[config.mk]
export PLATFORM = asap7
export DESIGN_NAME = stopwatch_ctrl_flat
export DESIGN_NICKNAME = d
export VERILOG_FILES = /design/src/rtl/stopwatch_if.sv /design/src/rtl/stopwatch_ctrl.sv /design/src/flat_wrapper.sv
export SDC_FILE = /design/constraint.sdc
export NUM_CORES = 1
export LEC_CHECK = 0
export ABC_AREA = 1
export ABC_CLOCK_PERIOD_IN_PS = 335
export BUFFER_PORTS_ARGS = -buffer_cell BUFx2_ASAP7_75t_R
export CAP_MARGIN = 30
export CORE_ASPECT_RATIO = 1.5
export CORE_MARGIN = 1
export CORE_UTILIZATION = 55
export CORNER = TC
export DETAILED_ROUTE_END_ITERATION = 10
export PLACE_DENSITY_LB_ADDON = 0.12
export SLEW_MARGIN = 10
export SYNTH_ARGS = -nofsm -noshare
export SYNTH_HDL_FRONTEND = slang
export SYNTH_SLANG_ARGS = --single-unit
[constraint.sdc]
# times in ps, capacitances in fF
create_clock -name clk -period 335 [get_ports clk]
set_input_delay 67 -clock clk [delete_from_list [all_inputs] [get_ports clk]]
set_output_delay 67 -clock clk [all_outputs]
set_load 0.5 [all_outputs]
[src/rtl/stopwatch_if.sv]
// Stopwatch controller signal bundle: button/tick inputs, live BCD digits in,
// count-enable, clear, display digits and status out.
interface stopwatch_if;
  logic       en10ms;
  logic       ss;
  logic       lap;
  logic [3:0] csec1;
  logic [3:0] csec10;
  logic [3:0] sec1;
  logic [3:0] sec10;
  logic [3:0] min1;
  logic [3:0] min10;
  logic       cnt_en;
  logic       clr;
  logic [3:0] d0;
  logic [3:0] d1;
  logic [3:0] d2;
  logic [3:0] d3;
  logic [3:0] d4;
  logic [3:0] d5;
  logic       running;
  logic       lap_shown;

  modport master (
    output en10ms, ss, lap, csec1, csec10, sec1, sec10, min1, min10,
    input  cnt_en, clr, d0, d1, d2, d3, d4, d5, running, lap_shown
  );

  modport slave (
    input  en10ms, ss, lap, csec1, csec10, sec1, sec10, min1, min10,
    output cnt_en, clr, d0, d1, d2, d3, d4, d5, running, lap_shown
  );
endinterface

[src/rtl/stopwatch_ctrl.sv]
// Stopwatch control FSM: start/stop/lap handling, lap freeze with auto-release,
// STOP blink, leading-zero blanking and a registered six-digit display.
module stopwatch_ctrl #(
  parameter int LAP_HOLD_TICKS = 300,
  parameter int BLINK_TICKS    = 25
) (
  input  logic        clk,
  input  logic        rst_n,
  stopwatch_if.slave  bus
);

  typedef enum logic [1:0] {IDLE, RUN, LAP, STOP} state_t;
  typedef logic [5:0][3:0] digits_t;

  localparam logic [3:0] BLANK   = 4'hA;
  localparam int         HOLD_W  = $clog2(LAP_HOLD_TICKS + 1);
  localparam int         BLINK_W = $clog2(BLINK_TICKS + 1);

  state_t               state_q, state_d;
  logic                 clr_d, latch_en, hold_last;
  logic [HOLD_W-1:0]    hold_q;
  logic [BLINK_W-1:0]   blink_q;
  logic                 blank_q;
  logic                 clr_q, running_q, lap_shown_q;
  digits_t              live, lap_dig_q, src, disp_p1;

  // MIN10 = 0 blanks D5; MIN10 = MIN1 = 0 also blanks D4.
  function automatic digits_t lead_blank(input digits_t dig);
    digits_t r;
    r = dig;
    if (dig[5] == 4'd0) begin
      r[5] = BLANK;
      if (dig[4] == 4'd0) r[4] = BLANK;
    end
    return r;
  endfunction

  assign live      = {bus.min10, bus.min1, bus.sec10, bus.sec1, bus.csec10, bus.csec1};
  assign hold_last = (hold_q >= HOLD_W'(LAP_HOLD_TICKS - 1));

  always_comb begin
    state_d  = state_q;
    clr_d    = 1'b0;
    latch_en = 1'b0;
    case (state_q)
      IDLE: if (bus.ss) state_d = RUN;
      RUN: begin
        if (bus.ss) state_d = STOP;
        else if (bus.lap) begin
          state_d  = LAP;
          latch_en = 1'b1;
        end
      end
      LAP: begin
        if (bus.ss)                         state_d = STOP;
        else if (bus.lap)                   state_d = RUN;
        else if (bus.en10ms && hold_last)   state_d = RUN;
      end
      STOP: begin
        if (bus.ss) state_d = RUN;
        else if (bus.lap) begin
          state_d = IDLE;
          clr_d   = 1'b1;
        end
      end
      default: state_d = IDLE;
    endcase
  end

  always_ff @(posedge clk or negedge rst_n) begin
    if (!rst_n) begin
      state_q     <= IDLE;
      clr_q       <= 1'b0;
      running_q   <= 1'b0;
      lap_shown_q <= 1'b0;
    end else begin
      state_q     <= state_d;
      clr_q       <= clr_d;
      running_q   <= (state_d == RUN) || (state_d == LAP);
      lap_shown_q <= (state_d == LAP);
    end
  end

  // Hold counter only lives in LAP, so any other state leaves it at zero for the next entry.
  always_ff @(posedge clk or negedge rst_n) begin
    if (!rst_n) begin
      hold_q <= '0;
    end else if (state_q != LAP) begin
      hold_q <= '0;
    end else if (bus.en10ms && (hold_q != HOLD_W'(LAP_HOLD_TICKS))) begin
      hold_q <= hold_q + 1'b1;
    end
  end

  always_ff @(posedge clk or negedge rst_n) begin
    if (!rst_n) begin
      blink_q <= '0;
      blank_q <= 1'b0;
    end else if (state_q != STOP) begin
      blink_q <= '0;
      blank_q <= 1'b0;
    end else if (bus.en10ms) begin
      if (blink_q == BLINK_W'(BLINK_TICKS - 1)) begin
        blink_q <= '0;
        blank_q <= ~blank_q;
      end else begin
        blink_q <= blink_q + 1'b1;
      end
    end
  end

  always_ff @(posedge clk or negedge rst_n) begin
    if (!rst_n)        lap_dig_q <= '0;
    else if (latch_en) lap_dig_q <= live;
  end

  assign src = (state_q == LAP) ? lap_dig_q : live;

  // Display register stage (p1)
  always_ff @(posedge clk or negedge rst_n) begin
    if (!rst_n)                             disp_p1 <= {BLANK, BLANK, 4'd0, 4'd0, 4'd0, 4'd0};
    else if ((state_q == STOP) && blank_q)  disp_p1 <= {6{BLANK}};
    else                                    disp_p1 <= lead_blank(src);
  end

  assign bus.cnt_en    = bus.en10ms && ((state_q == RUN) || (state_q == LAP));
  assign bus.clr       = clr_q;
  assign bus.running   = running_q;
  assign bus.lap_shown = lap_shown_q;
  assign bus.d0        = disp_p1[0];
  assign bus.d1        = disp_p1[1];
  assign bus.d2        = disp_p1[2];
  assign bus.d3        = disp_p1[3];
  assign bus.d4        = disp_p1[4];
  assign bus.d5        = disp_p1[5];

endmodule

[src/flat_wrapper.sv]
// flat-port wrapper written by rule: the top's interface ports become plain ports
module stopwatch_ctrl_flat 
#(
  parameter int LAP_HOLD_TICKS = 300,
  parameter int BLINK_TICKS    = 25
)
  (clk, rst_n, bus_en10ms, bus_ss, bus_lap, bus_csec1, bus_csec10, bus_sec1, bus_sec10, bus_min1, bus_min10, bus_cnt_en, bus_clr, bus_d0, bus_d1, bus_d2, bus_d3, bus_d4, bus_d5, bus_running, bus_lap_shown);
  stopwatch_if bus_i ();
  input  logic clk;
  input  logic rst_n;
  input wire logic [$bits(bus_i.en10ms)-1:0] bus_en10ms;
  input wire logic [$bits(bus_i.ss)-1:0] bus_ss;
  input wire logic [$bits(bus_i.lap)-1:0] bus_lap;
  input wire logic [$bits(bus_i.csec1)-1:0] bus_csec1;
  input wire logic [$bits(bus_i.csec10)-1:0] bus_csec10;
  input wire logic [$bits(bus_i.sec1)-1:0] bus_sec1;
  input wire logic [$bits(bus_i.sec10)-1:0] bus_sec10;
  input wire logic [$bits(bus_i.min1)-1:0] bus_min1;
  input wire logic [$bits(bus_i.min10)-1:0] bus_min10;
  output wire logic [$bits(bus_i.cnt_en)-1:0] bus_cnt_en;
  output wire logic [$bits(bus_i.clr)-1:0] bus_clr;
  output wire logic [$bits(bus_i.d0)-1:0] bus_d0;
  output wire logic [$bits(bus_i.d1)-1:0] bus_d1;
  output wire logic [$bits(bus_i.d2)-1:0] bus_d2;
  output wire logic [$bits(bus_i.d3)-1:0] bus_d3;
  output wire logic [$bits(bus_i.d4)-1:0] bus_d4;
  output wire logic [$bits(bus_i.d5)-1:0] bus_d5;
  output wire logic [$bits(bus_i.running)-1:0] bus_running;
  output wire logic [$bits(bus_i.lap_shown)-1:0] bus_lap_shown;
  assign bus_i.en10ms = bus_en10ms;
  assign bus_i.ss = bus_ss;
  assign bus_i.lap = bus_lap;
  assign bus_i.csec1 = bus_csec1;
  assign bus_i.csec10 = bus_csec10;
  assign bus_i.sec1 = bus_sec1;
  assign bus_i.sec10 = bus_sec10;
  assign bus_i.min1 = bus_min1;
  assign bus_i.min10 = bus_min10;
  assign bus_cnt_en = bus_i.cnt_en;
  assign bus_clr = bus_i.clr;
  assign bus_d0 = bus_i.d0;
  assign bus_d1 = bus_i.d1;
  assign bus_d2 = bus_i.d2;
  assign bus_d3 = bus_i.d3;
  assign bus_d4 = bus_i.d4;
  assign bus_d5 = bus_i.d5;
  assign bus_running = bus_i.running;
  assign bus_lap_shown = bus_i.lap_shown;
  stopwatch_ctrl #(.LAP_HOLD_TICKS(LAP_HOLD_TICKS), .BLINK_TICKS(BLINK_TICKS)) u_core (.clk(clk), .rst_n(rst_n), .bus(bus_i));
endmodule
Word-level counts from Yosys, hierarchy flattened
Index checks and enable logic that the tools add are counted.

storage, ports and cells
  flip-flop bits (word level) = 68
  input port bits = 29
  output and inout bits = 28
  logic and storage cells = 70

operators by class
  $add $sub $neg = 2
  magnitude comparators = 1
  equality and inequality tests = 9
  multiplexer cells = 25
  bitwise operators = 1
  reduce and logical (&&, ||, !) cells = 13

operator list
  operator               count
  $mux W24               2
  $mux W9                2
  $mux W2                8
  $mux W5                3
  $add A9 B1 Y9 const B  1
  $ge A9 B9 Y1 const B   1
  $ne A9 B9 Y1 const B   1
  $logic_not A4 Y1       2
  $mux W8                1
  $pmux W2 S4            1
  $mux W1                7
  $eq A2 B2 Y1 const B   3
  $reduce_bool A2 Y1     3
  $add A5 B1 Y5 const B  1
  $eq A5 B5 Y1 const B   1
  $eq A2 B1 Y1 const B   2
  $logic_and A1 B1 Y1    4
  $mux W4                1
  $ne A2 B2 Y1 const B   2
  $logic_not A2 Y1       1
  $logic_or A1 B1 Y1     2
  $reduce_and A2 Y1      1
  $not A1 Y1             1

Longest topological paths before layout
Gate-level depths: netlist of the first run.

  depth in word-level cells = 8
  depth in mapped cells = 9

Worst setup path before layout of the first run
No wires, ideal clock.

  kind = register to output
  start point = register u_core.state_q[0]
  end point = output bus_cnt_en
  arrival time = 202.2 ps
  path slack = 65.8 ps
  cell stages (with the launch flop) = 6
  path buffers = 2
  cells stage by stage = DFFASRHQNx1 -> INVx2 -> NOR2x2 -> BUFx3 -> BUFx2 -> OA21x2

between the ends
  longest elaborated chain between the ends = 3
  elaborated cells between the ends (all ways) = 4
  those cells by class = eq/ne (2); reduce/logical (2)

RTL lines
  item                                                 line                   source
  from (decl)                                          stopwatch_ctrl.sv:19   state_t state_q, state_d;
  from (signal assigned)                               stopwatch_ctrl.sv:77   state_q <= state_d;
  $eq A2 B1 Y1 / $eq A2 B2 Y1 (equally long branches)  stopwatch_ctrl.sv:126  assign bus.cnt_en = bus.en10ms && ((state_q == RUN) || (state_q == LAP));
  $logic_or A1 B1 Y1 *                                 stopwatch_ctrl.sv:126
  $logic_and A1 B1 Y1 *                                stopwatch_ctrl.sv:126
  to (decl)                                            flat_wrapper.sv:20     output wire logic [$bits(bus_i.cnt_en)-1:0] bus_cnt_en;

Mark *: on every way between the ends. The rest lies on a longest branch, timed or not.

Worst setup path after layout of the first run
Ends and elaborated chain as after synthesis.

==> impl_metrics.json, run 1 <==
{
  "status": "finished clean",
  "p_comb_share_pct": 30.9,
  "critPathKind": "flop to output port",
  "drt-initial-drc-count": 59,
  "swShare_pct": 32.5,
  "yosysUniqueCellTypes": 29,
  "wl_per_cell_um": 1.42,
  "period_needed_ps": 315,
  "via_count": 3302,
  "dieArea_um2": 133,
  "setup_viol": 0,
  "postCtsHoldBufs": 0,
  "max_stage_delay_ps": 78,
  "rsz0062_at_grt": "false",
  "io_pins": 57,
  "power.switching_mw": 0.247,
  "overflow": 0,
  "fp.dieH_um": 13.6,
  "layout_setup_ws_ps": 20.5,
  "critPathTopFamily": "flip-flops",
  "crit_cells": 4,
  "finalHoldViolCount": 0,
  "clk_pin_slew_worst_paths_ps": 21,
  "cts_root_buf": "BUFx4",
  "worstPathRequired_ps": 268,
  "clk_latency_ps": 62,
  "cellPowerDensity_nw_per_um2": 12600,
  "cp-startpoint": "u_core.state_q[0]$_DFF_PN0_",
  "hold_path.class": "input port to async pin",
  "final_nets": 504,
  "r2r_slack_ps": 36,
  "tightest_slew_ps": 129,
  "yosysSeqAreaShare_pct": 52.0,
  "synth_top_area_share_pct": 52.0,
  "setup_tns_ps": 0,
  "p_clk_share_pct": 23.9,
  "maxCapViolCount": 0,
  "end_kind": "output port",
  "grt_pass1_wl_um": 1370,
  "gp_congestion": 0.541,
  "synth_top_cell_by_area": "DFFASRHQNx1",
  "cts_sinks": 68,
  "grt_pass1_vias": 3154,
  "rows": 42,
  "placed_cell_area_um2": 58.5,
  "dp_hpwl_um": 598,
  "sequentialPowerShare_pct": 45.2,
  "routed_via_density": 5.85,
  "place_ws_ps": 42.9,
  "floorplan.initialDensity_pct": 56.6,
  "avgSynthCellArea_um2": 0.142,
  "layout.cells.non_filler": 564,
  "ys_ff_latch": 68,
  "synth.area.top_cells": "DFFASRHQNx1, AO21x1, NOR2x1, INVx1, OAI21x1",
  "core_um2": 87.6,
  "routed_wl_um": 801,
  "synth_cells": 349,
  "firstDrtPassIters": 4,
  "crit_chain": "INVx2 -> NOR2x2 -> OA21x2 -> BUFx2",
  "yosys_warnings": 1,
  "crit_path_start_kind": "flop",
  "io_buffers": 56,
  "numCtsBuffers": 9,
  "die_x_um": 9.75,
  "grt_max_degree": 42,
  "min_period_over_period_pct": 93.9,
  "finalPower_mw": 0.760,
  "cts_setup_buffers": 0,
  "vdd_ir_drop_max_v": 0.00466,
  "internal-power_mw": 0.513,
  "slowest_stage": "DFFASRHQNx1",
  "area_delta_synth_final_pct": 22.0,
  "dp_cells": 547,
  "cts_tree": "built",
  "diodes": 0,
  "crit_buf_inv": 2,
  "syn_area_um2": 49.6,
  "max-slew-margin-rel_pct": 59.6,
  "p_leak_nw": 37.9,
  "remaining_drc_errors": 0,
  "r2r_start": "u_core.state_q[0]$_DFF_PN0_",
  "hold_slack_ps": 22.8,
  "ant_nets": 0,
  "cts_buffer_depth": 2,
  "htreeDepth": 3,
  "fin_area_um2": 60.5,
  "arrival_ps": 248,
  "postCtsResizedCells": 0,
  "drive_gt1_share_pct": 25.2,
  "timing.fmax_mhz": 3180,
  "finClkSkew_ps": 3.47,
  "slew_viol_final": 0,
  "final_util_pct": 69.0,
  "grtUsageTotal_pct": 7.98,
  "critPathMaxFanout": 13,
  "reg2reg_depth": 7
}
## cells by family (layout without fill, tap and decap cells)
group	count (synthesis)	count (layout)	share of synthesized area, %
buf+inv	78	141	8.00
simple gates	110	111	21.2
other cells	1	68	0.0882
xor+xnor	1	1	0.324
flops	68	68	52.0
compound gates	91	91	18.4
## layout by cell type, fill, tap and decap left out, types with 7 or more instances in the layout
cell type | netlist | layout
NOR2x1 | 50 | 51
BUFx4 | 0 | 9
TIEHIx1 | 1 | 68
OA211x2 | 11 | 11
AND3x1 | 11 | 11
INVx1 | 59 | 59
AO21x1 | 53 | 53
AOI21x1 | 7 | 7
DFFASRHQNx1 | 68 | 68
BUFx2 | 11 | 57
OAI21x1 | 13 | 13
NAND2x1 | 16 | 16
AND2x2 | 12 | 12
## worst paths after layout
path / end
max in group asynchronous: u_core.hold_q[7]$_DFFE_PN0P_
min in group clk: u_core.lap_dig_q[6]$_DFFE_PN0P_
min: u_core.blink_q[2]$_DFFE_PN0P_
max: bus_cnt_en
min reg2reg: u_core.bus.d5[1]$_DFF_PN1_
max reg2reg: u_core.bus.d4[3]$_DFF_PN1_
## registers in the layout (all words and copies together) (netlist names)
name / cells
u_core.blank_q: 1
u_core.blink_q: 5
u_core.bus.clr: 1
u_core.bus.d0: 4
u_core.bus.d1: 4
u_core.bus.d2: 4
u_core.bus.d3: 4
u_core.bus.d4: 4
u_core.bus.d5: 4
u_core.bus.lap_shown: 1
u_core.bus.running: 1
u_core.hold_q: 9
u_core.lap_dig_q: 24
u_core.state_q: 2
## power groups by stage
stage | Clock, mW | Sequential, mW | Combinational, mW
floorplan | 0 | 0.344 | 0.185
global placement | 0 | 0.348 | 0.231
detailed placement | 0 | 0.350 | 0.234
CTS | 0.183 | 0.345 | 0.236
global route | 0.191 | 0.348 | 0.250
finish | 0.182 | 0.344 | 0.235
## Yosys cell counts
cell type    number
NAND2x1          16
AND2x2           12
AND2x4            1
INVx2             6
AO21x2            1
TIEHIx1           1
XOR2x2            1
NAND3x1           3
BUFx6f            1
OR4x1             1
OA21x2            3
AO32x1            1
AND3x1           11
NOR2x1           50
OR3x1             3
AND5x1            1
BUFx3             1
OA211x2          11
AO21x1           53
OR2x2             1
DFFASRHQNx1      68
AND4x1            2
NOR2x2            6
NAND2x2           3
INVx1            59
AOI21x1           7
BUFx2            11
AOI211x1          2
OAI21x1          13
## final cells by class
cell class | count | area [um^2]
Clock buffer | 14 | 1.75
Clock inverter | 2 | 0.160
Fill cell | 499 | 27.1
Inverter | 65 | 2.93
Multi-Input combinational cell | 203 | 19.9
Sequential cell | 68 | 25.8
Tap cell | 84 | 2.45
Tie cell | 68 | 2.97
Timing Repair Buffer | 60 | 4.55
## routing by layer
layer,GRT usage [%],vias up,wire (um)
M7,0,-,0
M6,0,0,0
M5,3.72,0,36
M4,2.19,35,62
M3,17.2,166,418
M2,15.9,1813,284
M1,-,1288,-
Note: power is estimated with default switching activity, not from simulation.
==> run 2, diff against run 1 <==
REMOVE_ABC_BUFFERS = 1   (was default)
==> run 2 against run 1 <==
Net effect:
- fmax is 0.62% lower
- core utilization up 0.40 points
- wire length up 7.9%
- flip-flop and latch count unchanged
- clock skew rose by 0.29 ps
- critical path type unchanged
==> impl_metrics.json, run 2 (synthesis results as in run 1) <==
{
  "status": "finished clean",
  "cts_tree": "built",
  "power.switching_mw": 0.245,
  "tightest_slew_ps": 116,
  "rsz0062_at_grt": "false",
  "wl_per_cell_um": 1.52,
  "final_nets": 508,
  "gp_congestion": 0.557,
  "timing.fmax_mhz": 3160,
  "min_period_over_period_pct": 94.5,
  "crit_chain": "INVx1 -> NOR2x1 -> OA21x2 -> BUFx2",
  "htreeDepth": 3,
  "remaining_drc_errors": 0,
  "p_comb_share_pct": 30.8,
  "period_needed_ps": 316,
  "sequentialPowerShare_pct": 45.0,
  "clk_latency_ps": 61,
  "hold_path.class": "input port to async pin",
  "end_kind": "output port",
  "cts_root_buf": "BUFx4",
  "largest_register": "u_core.lap_dig_q",
  "routed_via_density": 5.85,
  "critPathKind": "flop to output port",
  "postCtsResizedCells": 0,
  "grtUsageTotal_pct": 8.47,
  "clk_pin_slew_worst_paths_ps": 21,
  "finalHoldViolCount": 0,
  "worstPathRequired_ps": 268,
  "arrival_ps": 249,
  "cts_buffer_depth": 2,
  "critPathTopFamily": "flip-flops",
  "slowest_stage": "DFFASRHQNx1",
  "r2r_slack_ps": 34,
  "die_x_um": 9.75,
  "layout.cells.non_filler": 567,
  "drive_gt1_share_pct": 25.7,
  "critPathMaxFanout": 5,
  "diodes": 0,
  "cts_sinks": 68,
  "p_clk_share_pct": 24.2,
  "firstDrtPassIters": 4,
  "p_leak_nw": 38.5,
  "overflow": 0,
  "via_count": 3315,
  "setup_viol": 0,
  "floorplan.initialDensity_pct": 56.6,
  "core_um2": 87.6,
  "io_pins": 57,
  "vdd_ir_drop_max_v": 0.00500,
  "slew_viol_final": 0,
  "rows": 42,
  "crit_buf_inv": 2,
  "placed_cell_area_um2": 58.8,
  "routed_wl_um": 864,
  "grt_max_degree": 49,
  "cellPowerDensity_nw_per_um2": 12600,
  "reg_top3": "u_core.lap_dig_q x24, u_core.hold_q x9, u_core.blink_q x5",
  "num-fill-cells": 484,
  "internal-power_mw": 0.523,
  "grt_pass1_wl_um": 1440,
  "grt_pass1_vias": 3325,
  "swShare_pct": 31.9,
  "area_delta_synth_final_pct": 22.7,
  "fin_area_um2": 60.8,
  "max-slew-margin-rel_pct": 63.7,
  "numCtsBuffers": 9,
  "mostFrequentLayoutCells": "DFFASRHQNx1, TIEHIx1, INVx1",
  "finClkSkew_ps": 3.76,
  "ant_nets": 0,
  "dp_hpwl_um": 645,
  "fp.dieH_um": 13.6,
  "crit_path_start_kind": "flop",
  "drt-initial-drc-count": 34,
  "max_stage_delay_ps": 89,
  "dieArea_um2": 133,
  "largest_reg_flops": 24,
  "maxCapViolCount": 0,
  "io_buffers": 56,
  "dp_cells": 551
}
[run 2: path summary, 6_finish.rpt]
kind	startpoint	endpoint	depth (start not counted)
setup reg to reg	u_core.state_q[0]$_DFF_PN0_	u_core.bus.d4[1]$_DFF_PN1_	7
max in group asynchronous	rst_n	u_core.lap_dig_q[15]$_DFFE_PN0P_	2
hold reg to reg	u_core.lap_dig_q[15]$_DFFE_PN0P_	u_core.bus.d3[3]$_DFF_PN0_	2
hold / removal	rst_n	u_core.lap_dig_q[1]$_DFFE_PN0P_	1
setup / recovery	u_core.state_q[1]$_DFF_PN0_	bus_cnt_en	4
min in group clk	bus_csec10[3]	u_core.lap_dig_q[7]$_DFFE_PN0P_	2
[run 2: through the flow]
stage | hold WS (ps) | total power [mW] | worst slack (ps) | setup TNS [ps] | util (%)
global route | 9.16 | 0.795 | 6.42 | 0 | 69.4
CTS | 10.8 | 0.769 | 2.46 | 0 | 69.3
detailed placement | 73.8 | 0.585 | 48.9 | 0 | 67.1
floorplan | 40.3 | 0.522 | -24.0 | -36.6 | -
global placement | 73.1 | 0.582 | 55.7 | 0 | 67.1
finish | 11.7 | 0.768 | 18.5 | 0 | 69.4
[run 2: what timing repair did]
action / 4_1_cts / 5_1_grt
setup buffers: 0 / 0
hold endpoints to repair: 0 / 0
endpoints found under the setup margin: 0 / 1
hold buffers: 0 / 0
[run 2: power by group through the flow]
| stage | clock network [mW] | registers (mW) | logic, mW |
|---|---|---|---|
| floorplan | 0 | 0.344 | 0.178 |
| global placement | 0 | 0.349 | 0.233 |
| detailed placement | 0 | 0.350 | 0.235 |
| CTS | 0.188 | 0.344 | 0.236 |
| global route | 0.195 | 0.350 | 0.251 |
| finish | 0.186 | 0.345 | 0.236 |
[run 2: cell type report]
| type | instances | area (um^2) | share of cell area [%] |
|---|---|---|---|
| Tap cell | 84 | 2.45 | 4.03 |
| Clock buffer | 15 | 1.97 | 3.24 |
| Sequential cell | 68 | 25.8 | 42.4 |
| Tie cell | 68 | 2.97 | 4.89 |
| Multi-Input combinational cell | 203 | 19.9 | 32.7 |
| Timing Repair Buffer | 64 | 4.84 | 7.96 |
| Inverter | 65 | 2.93 | 4.82 |
[run 2: layer usage]
layer / wire, um / GRT usage, % / up-vias
M7: 0 / 0 / -
M6: 0 / 0 / 0
M5: 51 / 4.46 / 0
M4: 61 / 2.29 / 48
M3: 471 / 18.9 / 180
M2: 279 / 15.6 / 1792
M1: - / - / 1295
==> run 3, diff against run 2 <==
ABC_CLOCK_PERIOD_IN_PS = 350   (was 335)
clock period = 350 ps   (was 335 ps; I/O delays follow)
==> run 3 against run 2 <==
Net effect:
- hold slack better by 5.3 ps
- critical path depth unchanged
- sequential share of layout area rose by 0.26 points
- worst setup slack got worse by 3.5 ps
- final cell count shrank 0.18%
- register-to-register slack improved by 29 ps
- first-iteration DRC count rose to 2.9 times the previous value
- clock skew up 0.15 ps
- combinational power decreased by 3%
- sequential power down 5%
- wire length decreased by 1.7%
- die area unchanged
- largest power group unchanged
- highest routed layer unchanged
==> impl_metrics.json, run 3 (synthesis results as in run 1) <==
{
  "htreeDepth": 3,
  "tightest_slew_ps": 104,
  "p_clk_share_pct": 21.4,
  "largest_reg_flops": 24,
  "final_nets": 508,
  "end_kind": "output port",
  "fp.dieH_um": 13.6,
  "slew_viol_final": 0,
  "r2r_start": "u_core.hold_q[6]$_DFFE_PN0P_",
  "critPathKind": "flop to output port",
  "drt-initial-drc-count": 99,
  "numCtsBuffers": 9,
  "postCtsHoldBufs": 0,
  "place_ws_ps": 62.8,
  "ant_nets": 0,
  "layout_setup_ws_ps": 15.0,
  "r2r_end": "u_core.hold_q[6]$_DFFE_PN0P_",
  "sequentialPowerShare_pct": 46.4,
  "largest_register": "u_core.lap_dig_q",
  "reg2reg_depth": 8,
  "arrival_ps": 265,
  "grt_pass1_vias": 3361,
  "postCtsResizedCells": 0,
  "cts_root_buf": "BUFx4",
  "finalHoldViolCount": 0,
  "num-fill-cells": 525,
  "overflow": 0,
  "max_stage_delay_ps": 76,
  "critPathTopFamily": "flip-flops",
  "maxCapViolCount": 0,
  "internal-power_mw": 0.476,
  "mostFrequentLayoutCells": "DFFASRHQNx1, TIEHIx1, INVx1",
  "wl_per_cell_um": 1.50,
  "swShare_pct": 33.0,
  "power.switching_mw": 0.234,
  "status": "finished clean",
  "crit_chain": "INVx2 -> NOR2x2 -> OA21x2 -> BUFx2",
  "routed_wl_um": 849,
  "io_buffers": 56,
  "diodes": 0,
  "final_util_pct": 69.0,
  "grt_pass1_wl_um": 1450,
  "setup_viol": 0,
  "area_delta_synth_final_pct": 21.9,
  "core_um2": 87.6,
  "die_x_um": 9.75,
  "cellPowerDensity_nw_per_um2": 11700,
  "setup_tns_ps": 0,
  "finClkSkew_ps": 3.91,
  "slowest_stage": "DFFASRHQNx1",
  "remaining_drc_errors": 0,
  "rows": 42,
  "grtUsageTotal_pct": 8.55,
  "cts_setup_buffers": 0,
  "r2r_slack_ps": 63,
  "vdd_ir_drop_max_v": 0.00400,
  "p_leak_nw": 38.1,
  "hold_path.class": "input port to async pin",
  "min_period_over_period_pct": 95.7,
  "worstPathRequired_ps": 280,
  "cts_sinks": 68,
  "cts_tree": "built",
  "critPathMaxFanout": 23,
  "layout.cells.non_filler": 566,
  "clk_pin_slew_worst_paths_ps": 21,
  "crit_buf_inv": 2,
  "dp_cells": 552,
  "drive_gt1_share_pct": 25.7,
  "rsz0062_at_grt": "false",
  "dieArea_um2": 133,
  "routed_via_density": 5.85,
  "crit_path_start_kind": "flop",
  "firstDrtPassIters": 2,
  "clk_latency_ps": 62,
  "period_needed_ps": 335,
  "p_comb_share_pct": 32.1,
  "floorplan.initialDensity_pct": 56.6,
  "gp_congestion": 0.557,
  "max-slew-margin-rel_pct": 67.4,
  "cts_buffer_depth": 2,
  "dp_hpwl_um": 646,
  "timing.fmax_mhz": 2990,
  "via_count": 3311,
  "io_pins": 57,
  "reg_top3": "u_core.lap_dig_q x24, u_core.hold_q x9, u_core.blink_q x5",
  "grt_max_degree": 31
}
==> run 3: area by class of cell <==
class	count	area (um^2)	share of cell area, %
clock buffer	13	1.47	2.44
clock inverter	1	0.0729	0.121
inverter	65	2.93	4.85
multi-input combinational	202	19.8	32.7
sequential	68	25.8	42.6
tap	84	2.45	4.05
tie	68	2.97	4.92
timing repair buffer	65	4.99	8.25
==> run 3: worst max path at each step <==
stage / slack (ps) / cells past startpoint / startpoint / end
after global placement: 67 / 8 / u_core.hold_q[6]$_DFFE_PN0P_ / u_core.hold_q[6]$_DFFE_PN0P_
after global routing: 4 / 4 / u_core.state_q[0]$_DFF_PN0_ / bus_cnt_en
after detailed placement: 63 / 8 / u_core.hold_q[6]$_DFFE_PN0P_ / u_core.hold_q[6]$_DFFE_PN0P_
final: 15 / 4 / u_core.state_q[0]$_DFF_PN0_ / bus_cnt_en
after CTS: 14 / 4 / u_core.state_q[0]$_DFF_PN0_ / bus_cnt_en
after floorplan: -9 / 7 / u_core.state_q[0]$_DFF_PN0_ / u_core.bus.running$_DFF_PN0_
==> run 3: worst register-to-register path: stages, from the launching register on <==
cell	delay, ps
DFFASRHQNx1	82
AND2x4	36
NAND2x2	14
NOR2x2	13
AOI21x1	42
NAND2x2	21
OR2x2	31
AND2x2	24
NOR2x2	10
==> run 3: routing by layer <==
layer	wire length, um	GRT usage (%)	up-vias
M1	-	-	1293
M2	265	15.5	1797
M3	468	19.2	172
M4	66	2.83	49
M5	48	4.08	0
M6	0	0	0
M7	0	0	-
==> run 3: power by group through the flow <==
| stage | registers [mW] | logic [mW] | clock network (mW) |
|---|---|---|---|
| after floorplan | 0.329 | 0.170 | 0 |
| after global routing | 0.334 | 0.243 | 0.160 |
| after global placement | 0.334 | 0.225 | 0 |
| after detailed placement | 0.335 | 0.228 | 0 |
| after CTS | 0.330 | 0.229 | 0.153 |
| final | 0.329 | 0.228 | 0.152 |
==> run 3: through the flow <==
| step | power [mW] | hold slack, ps | area, um^2 |
|---|---|---|---|
| 6_report | 0.710 | 17.0 | 60.4 |
| 3_3_place_gp | 0.559 | 72.8 | 58.9 |
| 5_1_grt | 0.736 | 16.4 | 60.4 |
| 4_1_cts | 0.712 | 18.2 | 60.4 |
| 3_5_place_dp | 0.563 | 72.9 | 58.9 |
| 2_1_floorplan | 0.500 | 43.3 | 51.5 |
